## config.mk

```make
export PLATFORM = asap7
export DESIGN_NAME = mem_port_arbiter_flat
export DESIGN_NICKNAME = d
export VERILOG_FILES = /design/src/rtl/mem_port_arbiter_if.sv /design/src/rtl/mem_port_arbiter.sv /design/src/flat_wrapper.sv
export SDC_FILE = /design/constraint.sdc
export NUM_CORES = 1
export LEC_CHECK = 0
export BUFFER_PORTS_ARGS = -buffer_cell BUFx2_ASAP7_75t_R
export CORE_MARGIN = 1
export CORE_UTILIZATION = 40
export CORNER = BC
export CTS_CLUSTER_DIAMETER = 20
export DETAILED_ROUTE_END_ITERATION = 7
export GPL_TIMING_DRIVEN = 0
export PLACE_DENSITY_LB_ADDON = 0.05
export SETUP_SLACK_MARGIN = 5.0
export SLEW_MARGIN = 10
export SYNTH_ARGS = -nofsm -noshare
export SYNTH_HDL_FRONTEND = slang
export SYNTH_SLANG_ARGS = --single-unit
```

## constraint.sdc

```tcl
# times in ps, capacitances in fF
create_clock -name clk -period 188 [get_ports clk]
set_clock_uncertainty 5 [all_clocks]
set_input_delay 28.2 -clock clk [delete_from_list [all_inputs] [get_ports clk]]
set_output_delay 28.2 -clock clk [all_outputs]
set_load 1 [all_outputs]
```

## src/rtl/mem_port_arbiter_if.sv

```systemverilog
// Bus bundle between the pipeline (fetch + data ports), the single-port RAM
// and the arbiter that shares that RAM between them.
// slave  : the arbiter.
// master : everything around it (pipeline requesters and RAM read data).
interface mem_port_arbiter_if #(
  parameter int ADDR_W = 8,
  parameter int DATA_W = 16
);
  // fetch port
  logic              if_req;
  logic [ADDR_W-1:0] if_addr;
  logic              if_flush;
  logic [DATA_W-1:0] if_rdata;
  logic              if_valid;
  logic              if_stall;
  // data port
  logic              dm_req;
  logic              dm_we;
  logic [ADDR_W-1:0] dm_addr;
  logic [DATA_W-1:0] dm_wdata;
  logic [DATA_W-1:0] dm_rdata;
  logic              dm_valid;
  logic              dm_stall;
  // RAM side
  logic [ADDR_W-1:0] mem_addr;
  logic              mem_write;
  logic [DATA_W-1:0] mem_din;
  logic [DATA_W-1:0] mem_dout;

  modport slave (
    input  if_req, if_addr, if_flush, dm_req, dm_we, dm_addr, dm_wdata, mem_dout,
    output if_rdata, if_valid, if_stall, dm_rdata, dm_valid, dm_stall,
           mem_addr, mem_write, mem_din
  );

  modport master (
    output if_req, if_addr, if_flush, dm_req, dm_we, dm_addr, dm_wdata, mem_dout,
    input  if_rdata, if_valid, if_stall, dm_rdata, dm_valid, dm_stall,
           mem_addr, mem_write, mem_din
  );
endinterface

```

## src/rtl/mem_port_arbiter.sv

```systemverilog
// Shares one single-port synchronous RAM between instruction fetch and the
// data port. One grant per cycle, data port wins ties, and a saturating
// counter lets a starved fetch win once the data port has beaten it
// STARVE_MAX times. Read data appears one cycle after the grant.
module mem_port_arbiter #(
  parameter int ADDR_W     = 8,
  parameter int DATA_W     = 16,
  parameter int STARVE_MAX = 3
) (
  input  logic             clk,
  input  logic             reset,
  mem_port_arbiter_if.slave bus
);

  localparam logic [1:0] IDLE    = 2'd0;
  localparam logic [1:0] WAIT_IF = 2'd1;
  localparam logic [1:0] WAIT_DM = 2'd2;

  localparam int SW = $clog2(STARVE_MAX + 1);
  localparam logic [SW-1:0] STARVE_TOP = SW'(STARVE_MAX);

  // state_p1 names the port granted in the previous cycle
  logic [1:0]        state_p1;
  logic [SW-1:0]     starve_p1;
  logic              dm_we_p1;
  logic [DATA_W-1:0] if_hold_p1;
  logic [DATA_W-1:0] dm_hold_p1;

  logic eff_if, eff_dm, gnt_if, gnt_dm;
  logic if_valid, dm_valid, dm_rd_done;

  function automatic logic [SW-1:0] sat_inc(input logic [SW-1:0] s);
    return (s == STARVE_TOP) ? s : s + 1'b1;
  endfunction

  // Arbitration: a port is masked in the cycle its own access completes.
  always_comb begin
    eff_if = bus.if_req & ~bus.if_flush & (state_p1 != WAIT_IF);
    eff_dm = bus.dm_req & (state_p1 != WAIT_DM);
    gnt_dm = eff_dm & ~(eff_if & (starve_p1 == STARVE_TOP));
    gnt_if = eff_if & ~gnt_dm;
  end

  // RAM address/write mux driven straight from the grant; writes blocked in reset.
  always_comb begin
    bus.mem_addr  = bus.if_addr;
    bus.mem_write = 1'b0;
    bus.mem_din   = '0;
    if (gnt_dm) begin
      bus.mem_addr  = bus.dm_addr;
      bus.mem_write = bus.dm_we & ~reset;
      bus.mem_din   = bus.dm_wdata;
    end
  end

  // Completion and read-data bypass. A flush in the completion cycle hides the
  // fetch combinationally, so no extra kill state is needed.
  always_comb begin
    if_valid     = (state_p1 == WAIT_IF) & ~bus.if_flush;
    dm_valid     = (state_p1 == WAIT_DM);
    dm_rd_done   = dm_valid & ~dm_we_p1;
    bus.if_valid = if_valid;
    bus.dm_valid = dm_valid;
    bus.if_stall = bus.if_req & ~if_valid;
    bus.dm_stall = bus.dm_req & ~dm_valid;
    bus.if_rdata = if_valid   ? bus.mem_dout : if_hold_p1;
    bus.dm_rdata = dm_rd_done ? bus.mem_dout : dm_hold_p1;
  end

  // ---- grant stage -> completion stage ----
  // Control: grant state and starvation counter.
  always_ff @(posedge clk) begin
    if (reset) begin
      state_p1  <= IDLE;
      starve_p1 <= '0;
    end else begin
      state_p1 <= gnt_dm ? WAIT_DM : (gnt_if ? WAIT_IF : IDLE);
      if (gnt_if | ~bus.if_req)
        starve_p1 <= '0;
      else if (eff_if & gnt_dm)
        starve_p1 <= sat_inc(starve_p1);
    end
  end

  // Remember whether the granted data access was a store (no rdata update).
  always_ff @(posedge clk) begin
    if (gnt_dm)
      dm_we_p1 <= bus.dm_we;
  end

  // Read-data hold registers; cleared by reset so outputs start at zero.
  always_ff @(posedge clk) begin
    if (reset) begin
      if_hold_p1 <= '0;
      dm_hold_p1 <= '0;
    end else begin
      if (if_valid)   if_hold_p1 <= bus.mem_dout;
      if (dm_rd_done) dm_hold_p1 <= bus.mem_dout;
    end
  end

endmodule
```

## src/flat_wrapper.sv

```systemverilog
// flat-port wrapper written by rule: the top's interface ports become plain ports
module mem_port_arbiter_flat 
#(
  parameter int ADDR_W     = 8,
  parameter int DATA_W     = 16,
  parameter int STARVE_MAX = 3
)
  (clk, reset, bus_if_req, bus_if_addr, bus_if_flush, bus_dm_req, bus_dm_we, bus_dm_addr, bus_dm_wdata, bus_mem_dout, bus_if_rdata, bus_if_valid, bus_if_stall, bus_dm_rdata, bus_dm_valid, bus_dm_stall, bus_mem_addr, bus_mem_write, bus_mem_din);
  mem_port_arbiter_if #(.ADDR_W(ADDR_W), .DATA_W(DATA_W)) bus_i ();
  input  logic clk;
  input  logic reset;
  input wire logic [$bits(bus_i.if_req)-1:0] bus_if_req;
  input wire logic [$bits(bus_i.if_addr)-1:0] bus_if_addr;
  input wire logic [$bits(bus_i.if_flush)-1:0] bus_if_flush;
  input wire logic [$bits(bus_i.dm_req)-1:0] bus_dm_req;
  input wire logic [$bits(bus_i.dm_we)-1:0] bus_dm_we;
  input wire logic [$bits(bus_i.dm_addr)-1:0] bus_dm_addr;
  input wire logic [$bits(bus_i.dm_wdata)-1:0] bus_dm_wdata;
  input wire logic [$bits(bus_i.mem_dout)-1:0] bus_mem_dout;
  output wire logic [$bits(bus_i.if_rdata)-1:0] bus_if_rdata;
  output wire logic [$bits(bus_i.if_valid)-1:0] bus_if_valid;
  output wire logic [$bits(bus_i.if_stall)-1:0] bus_if_stall;
  output wire logic [$bits(bus_i.dm_rdata)-1:0] bus_dm_rdata;
  output wire logic [$bits(bus_i.dm_valid)-1:0] bus_dm_valid;
  output wire logic [$bits(bus_i.dm_stall)-1:0] bus_dm_stall;
  output wire logic [$bits(bus_i.mem_addr)-1:0] bus_mem_addr;
  output wire logic [$bits(bus_i.mem_write)-1:0] bus_mem_write;
  output wire logic [$bits(bus_i.mem_din)-1:0] bus_mem_din;
  assign bus_i.if_req = bus_if_req;
  assign bus_i.if_addr = bus_if_addr;
  assign bus_i.if_flush = bus_if_flush;
  assign bus_i.dm_req = bus_dm_req;
  assign bus_i.dm_we = bus_dm_we;
  assign bus_i.dm_addr = bus_dm_addr;
  assign bus_i.dm_wdata = bus_dm_wdata;
  assign bus_i.mem_dout = bus_mem_dout;
  assign bus_if_rdata = bus_i.if_rdata;
  assign bus_if_valid = bus_i.if_valid;
  assign bus_if_stall = bus_i.if_stall;
  assign bus_dm_rdata = bus_i.dm_rdata;
  assign bus_dm_valid = bus_i.dm_valid;
  assign bus_dm_stall = bus_i.dm_stall;
  assign bus_mem_addr = bus_i.mem_addr;
  assign bus_mem_write = bus_i.mem_write;
  assign bus_mem_din = bus_i.mem_din;
  mem_port_arbiter #(.ADDR_W(ADDR_W), .DATA_W(DATA_W), .STARVE_MAX(STARVE_MAX)) u_core (.clk(clk), .reset(reset), .bus(bus_i));
endmodule
```

==> results of run 1 <==
## how the worst min path moves through the flow
stage | from | slack (ps) | cells past startpoint | endpoint
global route | bus_mem_dout[15] | 7 | 3 | u_core.if_hold_p1[15]
CTS | bus_mem_dout[14] | 7 | 3 | u_core.if_hold_p1[14]
floorplan | reset | 18 | 1 | u_core.dm_hold_p1[8]
finish | bus_mem_dout[14] | 9 | 3 | u_core.if_hold_p1[14]
global placement | reset | 32 | 2 | u_core.dm_hold_p1[8]
detailed placement | reset | 33 | 2 | u_core.dm_hold_p1[8]
## sequential cells by signal (all words and copies together), names as in the netlist
name / cells
u_core.dm_hold_p1: 16
u_core.if_hold_p1: 16
u_core.starve_p1: 2
u_core.state_p1: 2
u_core.dm_we_p1: 1
## final cells by class
type	instances	area, um^2
Tap cell	62	1.81
Fill cell	416	25.3
Buffer	12	1.85
Clock buffer	7	0.714
Timing Repair Buffer	131	11.3
Multi-Input combinational cell	180	19.1
Inverter	9	0.437
Sequential cell	37	10.8
Clock inverter	1	0.102
## logic make-up after synthesis
group | count (synthesis)
compound gates | 50
buf+inv | 22
flops | 37
simple gates | 130
## stage by stage
| stage | setup WS [ps] | cells | hold WS, ps | power (W) |
|---|---|---|---|---|
| global route | -54.0 | 439 | 7.14 | 0.000718 |
| detailed placement | -14.2 | 415 | 32.6 | 0.000481 |
| global placement | -14.7 | 415 | 31.7 | 0.000480 |
| floorplan | 6.42 | 239 | 18.5 | 0.000414 |
| CTS | -48.2 | 437 | 7.43 | 0.000694 |
| finish | -47.3 | 439 | 8.56 | 0.000699 |
## cells in the final DEF, fill, tap and decap left out
cell                  instances
AND2x2_ASAP7_75t_R           36
AND2x4_ASAP7_75t_R           23
AND3x1_ASAP7_75t_R            4
AO21x1_ASAP7_75t_R            1
AO22x1_ASAP7_75t_R            8
AO22x2_ASAP7_75t_R            1
AO33x2_ASAP7_75t_R            1
AOI211x1_ASAP7_75t_R          1
AOI21x1_ASAP7_75t_R           2
BUFx12_ASAP7_75t_R            1
BUFx12f_ASAP7_75t_R           5
BUFx2_ASAP7_75t_R            91
BUFx3_ASAP7_75t_R            34
BUFx4f_ASAP7_75t_R            2
BUFx6f_ASAP7_75t_R           17
DFFHQNx1_ASAP7_75t_R         37
INVx1_ASAP7_75t_R             6
INVx2_ASAP7_75t_R             3
INVx5_ASAP7_75t_R             1
NAND2x1_ASAP7_75t_R           1
NOR2x1_ASAP7_75t_R           20
NOR2x2_ASAP7_75t_R           14
OA211x2_ASAP7_75t_R           3
OA21x2_ASAP7_75t_R           31
OAI21x1_ASAP7_75t_R           2
OR2x2_ASAP7_75t_R            31
OR3x1_ASAP7_75t_R             1
## repair_timing
item / CTS / global route
gates resized for setup: 84 / 31
setup endpoints to repair: 60 / 60
cloned: 4 / 1
endpoints found under the hold margin: 1 / 0
pin swaps: 18 / 11
setup buffers: 8 / 2
hold buffers: 2 / 0
## layer usage
layer	share of wire	up-vias	global-route usage	wire length [um]
M1	-	1039	-	-
M2	0.37	1220	0.158	266
M3	0.44	150	0.150	316
M4	0.13	57	0.0562	95
M5	0.062	0	0.0327	45
M6	0	0	0	0
M7	0	-	0	0
## worst min-delay path, cell delays in order
cell                delay [ps]
BUFx2_ASAP7_75t_R           11
AND2x4_ASAP7_75t_R          12
OA21x2_ASAP7_75t_R          15
## power by group
| part | internal (W) | switching [W] |
|---|---|---|
| Sequential | 0.000308 | 0.00000544 |
| Clock | 0.0000894 | 0.000108 |
| Combinational | 0.000116 | 0.0000715 |
==> out/metrics.json, run 1 <==
{
  "run_status": "complete, but fails checks",
  "violations_in_the_final_reports": "setup timing",
  "firstDrtPassIters": 3,
  "detailed_route_drc_error_count": 0,
  "cts_root_buffer": "BUFx2_ASAP7_75t_R",
  "synth_comb_area_leader": "simple AND/OR/NAND/NOR gates",
  "post_drt_via_cell_ratio": 5.62,
  "yosysSeqAreaShare": 0.367,
  "nets": 430,
  "start_util": 0.411,
  "grt_use_total": 0.0806,
  "grt_pass1_wl_mm": 1.14,
  "synth_top_area_frac": 0.367,
  "cts_inserted_buffers": 5,
  "synth_compound_gate_area_share": 0.190,
  "finalSetupTns_ps": -2360,
  "r2r_cells": 7,
  "number_of_diodes": 0,
  "timing.max_cap.violations": 0,
  "synth_fa_ha_area_frac": 0,
  "cts_max_level": 2,
  "ys_ff_latch": 37,
  "setup.worst_path.start": "u_core.state_p1[0]",
  "postPlaceCellArea_um2": 39.5,
  "p_leak_nw": 35.4,
  "worst_setup_path_end_kind": "primary output",
  "die_width_um": 10.6,
  "final_hpwl_dp_um": 546,
  "postSynth.topFlopCell": "DFFHQNx1_ASAP7_75t_R",
  "crit_family": "buffers and inverters",
  "critPathKind": "flip-flop to primary output",
  "r2r-start": "u_core.state_p1[0]",
  "coreArea_um2": 71.4,
  "asyncSetResetFlopFracSynth": 0,
  "final_critical_path_setup_slack_ps": -47.3,
  "timing.fmax_mhz": 4250,
  "timing_max_transition_violations_final": 0,
  "drt_iter0_markers": 21,
  "die-height_um": 10.6,
  "area_growth_syn_to_layout_pct": 57.1,
  "worst_slew_pin_slew_ps": 40.5,
  "placementRows": 31,
  "ant_nets": 0,
  "ir_worst_vdd_mv": 4.36,
  "drt-wirelength-per-cell_um": 1.65,
  "num_io_pins": 115,
  "crit_buf_inv": 4,
  "timing.final.hold_violations": 0,
  "drt-total-wl_um": 723,
  "fp.dieArea_um2": 112,
  "critical_path_cell_count": 7,
  "synthTopCellsByCount": "AND2x2_ASAP7_75t_R, DFFHQNx1_ASAP7_75t_R, NOR2x1_ASAP7_75t_R",
  "grt_pass1_vias": 2596,
  "io_buffers": 114,
  "grt_start_max_net_pins": 13,
  "finish.instance_area_um2": 46.1,
  "clkTransAtPathRegs_ps": 28,
  "power_density_nw_per_um2": 15200,
  "tritoncts": "built",
  "vias": 2466,
  "mean_instance_size_in_the_synthesized_netlist_um2": 0.123,
  "syn_nets": 293,
  "crit_required_ps": 155,
  "cp_slowest_stage_delay_ps": 49,
  "critical_path.max_fanout": 7,
  "netlist-cell-type-count": 21,
  "syn_inst_count": 239,
  "cts_num_sinks": 37,
  "critPathSlowestCell": "DFFHQNx1_ASAP7_75t_R",
  "cts-root-to-sink-buffers": 2,
  "synth_top_area_cell": "DFFHQNx1_ASAP7_75t_R",
  "gp_congestion": 0.537,
  "worst_setup_path_endpoint": "bus_if_rdata[7]",
  "timing.hold.worst.class": "primary input to flip-flop",
  "r2r_setup_slack_ps": 25,
  "netlist_top_cells_area": "DFFHQNx1_ASAP7_75t_R, AND2x2_ASAP7_75t_R, OA21x2_ASAP7_75t_R, NOR2x1_ASAP7_75t_R, OR2x2_ASAP7_75t_R",
  "critPathLaunchType": "flip-flop",
  "xor_xnor_share_of_the_synthesized_area": 0,
  "worst_slew_margin_rel": 0.873,
  "syn-cell-area_um2": 29.4,
  "final_period_minus_worst_setup_slack_ps": 235,
  "crit_path_cell_trace": "INVx2 -> AND3x1 -> BUFx6f -> BUFx12f -> NOR2x1 -> OR2x2 -> BUFx2",
  "synth.yosys.warnings": 1,
  "rsz_0062_raised_after_global_routing": "true",
  "synth_most_common_cell": "AND2x2_ASAP7_75t_R",
  "final_setup_violations": 60,
  "crit_arrival_ps": 202,
  "clk_latency_ps": 40,
  "grt_overflow_total": 0,
  "worst_r2r_endpoint": "u_core.if_hold_p1[12]",
  "drive_gt1_frac": 0.780,
  "post_synthesis_simple_gate_area_fraction": 0.387,
  "final_min_period_over_clock_period": 1.25,
  "final_core_util": 0.646
}
No activity file was read; power rests on OpenSTA's default activity.
==> run 2, diff against run 1 <==
clock period = 290 ps   (was 188 ps; I/O delays follow)
==> out/metrics.json, run 2 (synthesized netlist as in run 1, its figures left out) <==
{
  "grt_start_max_net_pins": {"value": 13, "change": "unchanged"},
  "final_period_minus_worst_setup_slack_ps": 264,
  "critPathLaunchType": "flip-flop",
  "grt_use_total": {"value": 0.0754, "change": "-0.00520"},
  "final_hpwl_dp": {"value": 546, "unit": "um", "change": "unchanged"},
  "post_cts.resized_instances": {"value": 0, "change": "-100%"},
  "wl_m2": {"value": 251, "unit": "um", "change": "-5.6%"},
  "clk_latency": {"value": 40, "unit": "ps", "change": "about the same"},
  "vias": {"value": 2366, "change": "-4.1%"},
  "final_common_cell": "BUFx2_ASAP7_75t_R",
  "timing.final.hold_violations": {"value": 0, "change": "unchanged"},
  "crit_required": {"value": 242, "unit": "ps", "change": "+87 ps"},
  "area_growth_syn_to_layout_pct": 37.2,
  "drive_gt1_frac": {"value": 0.723, "change": "-0.0568"},
  "worst_slew_margin_rel": {"value": 0.850, "change": "-0.0238"},
  "final_setup_violations": {"value": 0, "change": "-100%"},
  "layout_common_cells": "BUFx2_ASAP7_75t_R, AND2x2_ASAP7_75t_R, DFFHQNx1_ASAP7_75t_R",
  "worst_slew_pin_slew": {"value": 48.1, "unit": "ps", "change": "+7.61 ps"},
  "critPathSlowestCell": "DFFHQNx1_ASAP7_75t_R",
  "drt-wirelength-per-cell": {"value": 1.58, "unit": "um", "change": "-4.3%"},
  "fillerInstances": {"value": 438, "change": "+5.3%"},
  "firstDrtPassIters": {"value": 2, "change": "-1"},
  "finalSetupTns": {"value": 0, "unit": "ps", "change": "+2360 ps"},
  "dp.cells": {"value": 415, "change": "unchanged"},
  "clkTransAtPathRegs": {"value": 27, "unit": "ps", "change": "about the same"},
  "path_common_cell": "BUFx6f_ASAP7_75t_R",
  "die_width": {"value": 10.6, "unit": "um", "change": "unchanged"},
  "cts-root-to-sink-buffers": {"value": 2, "change": "unchanged"},
  "run_status": "completed",
  "nets": {"value": 414, "change": "-3.7%"},
  "wl_m4": {"value": 91, "unit": "um", "change": "-4.2%"},
  "drt-total-wl": {"value": 667, "unit": "um", "change": "-7.7%"},
  "timing_max_transition_violations_final": {"value": 0, "change": "unchanged"},
  "cts_setup_buffers": {"value": 0, "change": "-8"},
  "final_min_period_over_clock_period": 0.912,
  "crit_path_cell_trace": "INVx2 -> OA211x2 -> BUFx6f -> AOI21x1 -> BUFx6f -> AND2x2 -> BUFx2",
  "cts_inserted_buffers": {"value": 5, "change": "unchanged"},
  "power_density": {"value": 10700, "unit": "nW/um^2", "change": "-30%"},
  "biggestRegsByFlops": "u_core.dm_hold_p1 x16, u_core.if_hold_p1 x16",
  "cts_max_level": {"value": 2, "change": "unchanged"},
  "crit_arrival": {"value": 216, "unit": "ps", "change": "+14 ps"},
  "ir_worst_vdd": {"value": 2.83, "unit": "mV", "change": "-35%"},
  "cts_num_sinks": {"value": 37, "change": "unchanged"},
  "die-height": {"value": 10.6, "unit": "um", "change": "unchanged"},
  "grt_overflow_total": {"value": 0, "change": "unchanged"},
  "number_of_diodes": {"value": 0, "change": "unchanged"},
  "p_leak": {"value": 27.9, "unit": "nW", "change": "-21%"},
  "tritoncts": "built",
  "layoutNonFillerInstCount": {"value": 423, "change": "-3.6%"},
  "timing.hold.worst.class": "primary input to flip-flop",
  "ant_nets": {"value": 0, "change": "unchanged"},
  "cts_root_buffer": "BUFx2_ASAP7_75t_R",
  "coreArea": {"value": 71.4, "unit": "um^2", "change": "unchanged"},
  "critical_path.max_fanout": {"value": 10, "change": "+3"},
  "grt_pass1_vias": {"value": 2511, "change": "-3.3%"},
  "grt_pass1_wl": {"value": 1.08, "unit": "mm", "change": "-5.5%"},
  "drt_iter0_markers": {"value": 38, "change": "+81%"},
  "num_io_pins": {"value": 115, "change": "unchanged"},
  "rsz_0062_raised_after_global_routing": "false",
  "fp.dieArea": {"value": 112, "unit": "um^2", "change": "unchanged"},
  "m3RoutedLength": {"value": 275, "unit": "um", "change": "-13%"},
  "gp_congestion": {"value": 0.537, "change": "unchanged"},
  "post_drt_via_cell_ratio": {"value": 5.59, "change": "-0.43%"},
  "timing.max_cap.violations": {"value": 0, "change": "unchanged"},
  "placementRows": {"value": 31, "change": "unchanged"},
  "start_util": {"value": 0.411, "change": "unchanged"},
  "cp_slowest_stage_delay": {"value": 51, "unit": "ps", "change": "+3 ps"},
  "postCtsHoldBufs": {"value": 0, "change": "-2"},
  "detailed_route_drc_error_count": {"value": 0, "change": "unchanged"},
  "timing.fmax_mhz": 3780,
  "critPathKind": "flip-flop to primary output",
  "worst_setup_path_end_kind": "primary output",
  "final_core_util": {"value": 0.564, "change": "-0.0815"},
  "io_buffers": {"value": 114, "change": "unchanged"}
}
## run 2: where the power goes
group / switching [W] / internal [W] / total (W)
Sequential: 0.00000327 / 0.000200 / 0.000203
Combinational: 0.0000400 / 0.0000595 / 0.0000995
Clock: 0.0000696 / 0.0000579 / 0.000128
## run 2: final cells by class
cell class	instances	area, um^2	area share
Buffer	13	1.22	0.0304
Clock buffer	7	0.714	0.0177
Clock inverter	1	0.102	0.00253
Inverter	9	0.408	0.0101
Multi-Input combinational cell	180	16.9	0.420
Sequential cell	37	10.8	0.268
Tap cell	62	1.81	0.0449
Timing Repair Buffer	114	8.31	0.206
## run 2: path summary, 6_finish.rpt
kind,start,endpoint,slack (ps),cells after the start
max,u_core.state_p1[1],bus_mem_din[13],26,7
min,reset,u_core.dm_hold_p1[8],4,2
max reg2reg,u_core.state_p1[0],u_core.if_hold_p1[14],121,6
min reg2reg,u_core.dm_hold_p1[8],u_core.dm_hold_p1[8],38,1
## run 2: through the flow
step	hold WS [ps]	worst slack [ps]	total power [W]	instance area, um^2
3_3_place_gp	37.0	64.0	0.000311	39.5
3_5_place_dp	37.4	64.0	0.000312	39.5
5_1_grt	2.16	16.9	0.000443	40.3
6_report	3.77	25.6	0.000430	40.3
4_1_cts	2.51	25.2	0.000434	40.3
2_1_floorplan	33.8	93.1	0.000269	29.4
## run 2: layer usage
layer  global-route usage  vias up  part of all wire
M2                  0.150     1165              0.38
M4                 0.0555       56              0.14
M7                      0        -                 0
M6                      0        0                 0
M5                 0.0346        0             0.073
M1                      -     1007                 -
M3                  0.134      138              0.41
## run 2: critical path, delay by kind of cell (launching register included)
family	cells	cell delay (ps)
and+or+nand+nor	1	15
DFF	1	51
buffers and inverters	4	60
AOI/OAI and AO/OA	2	48
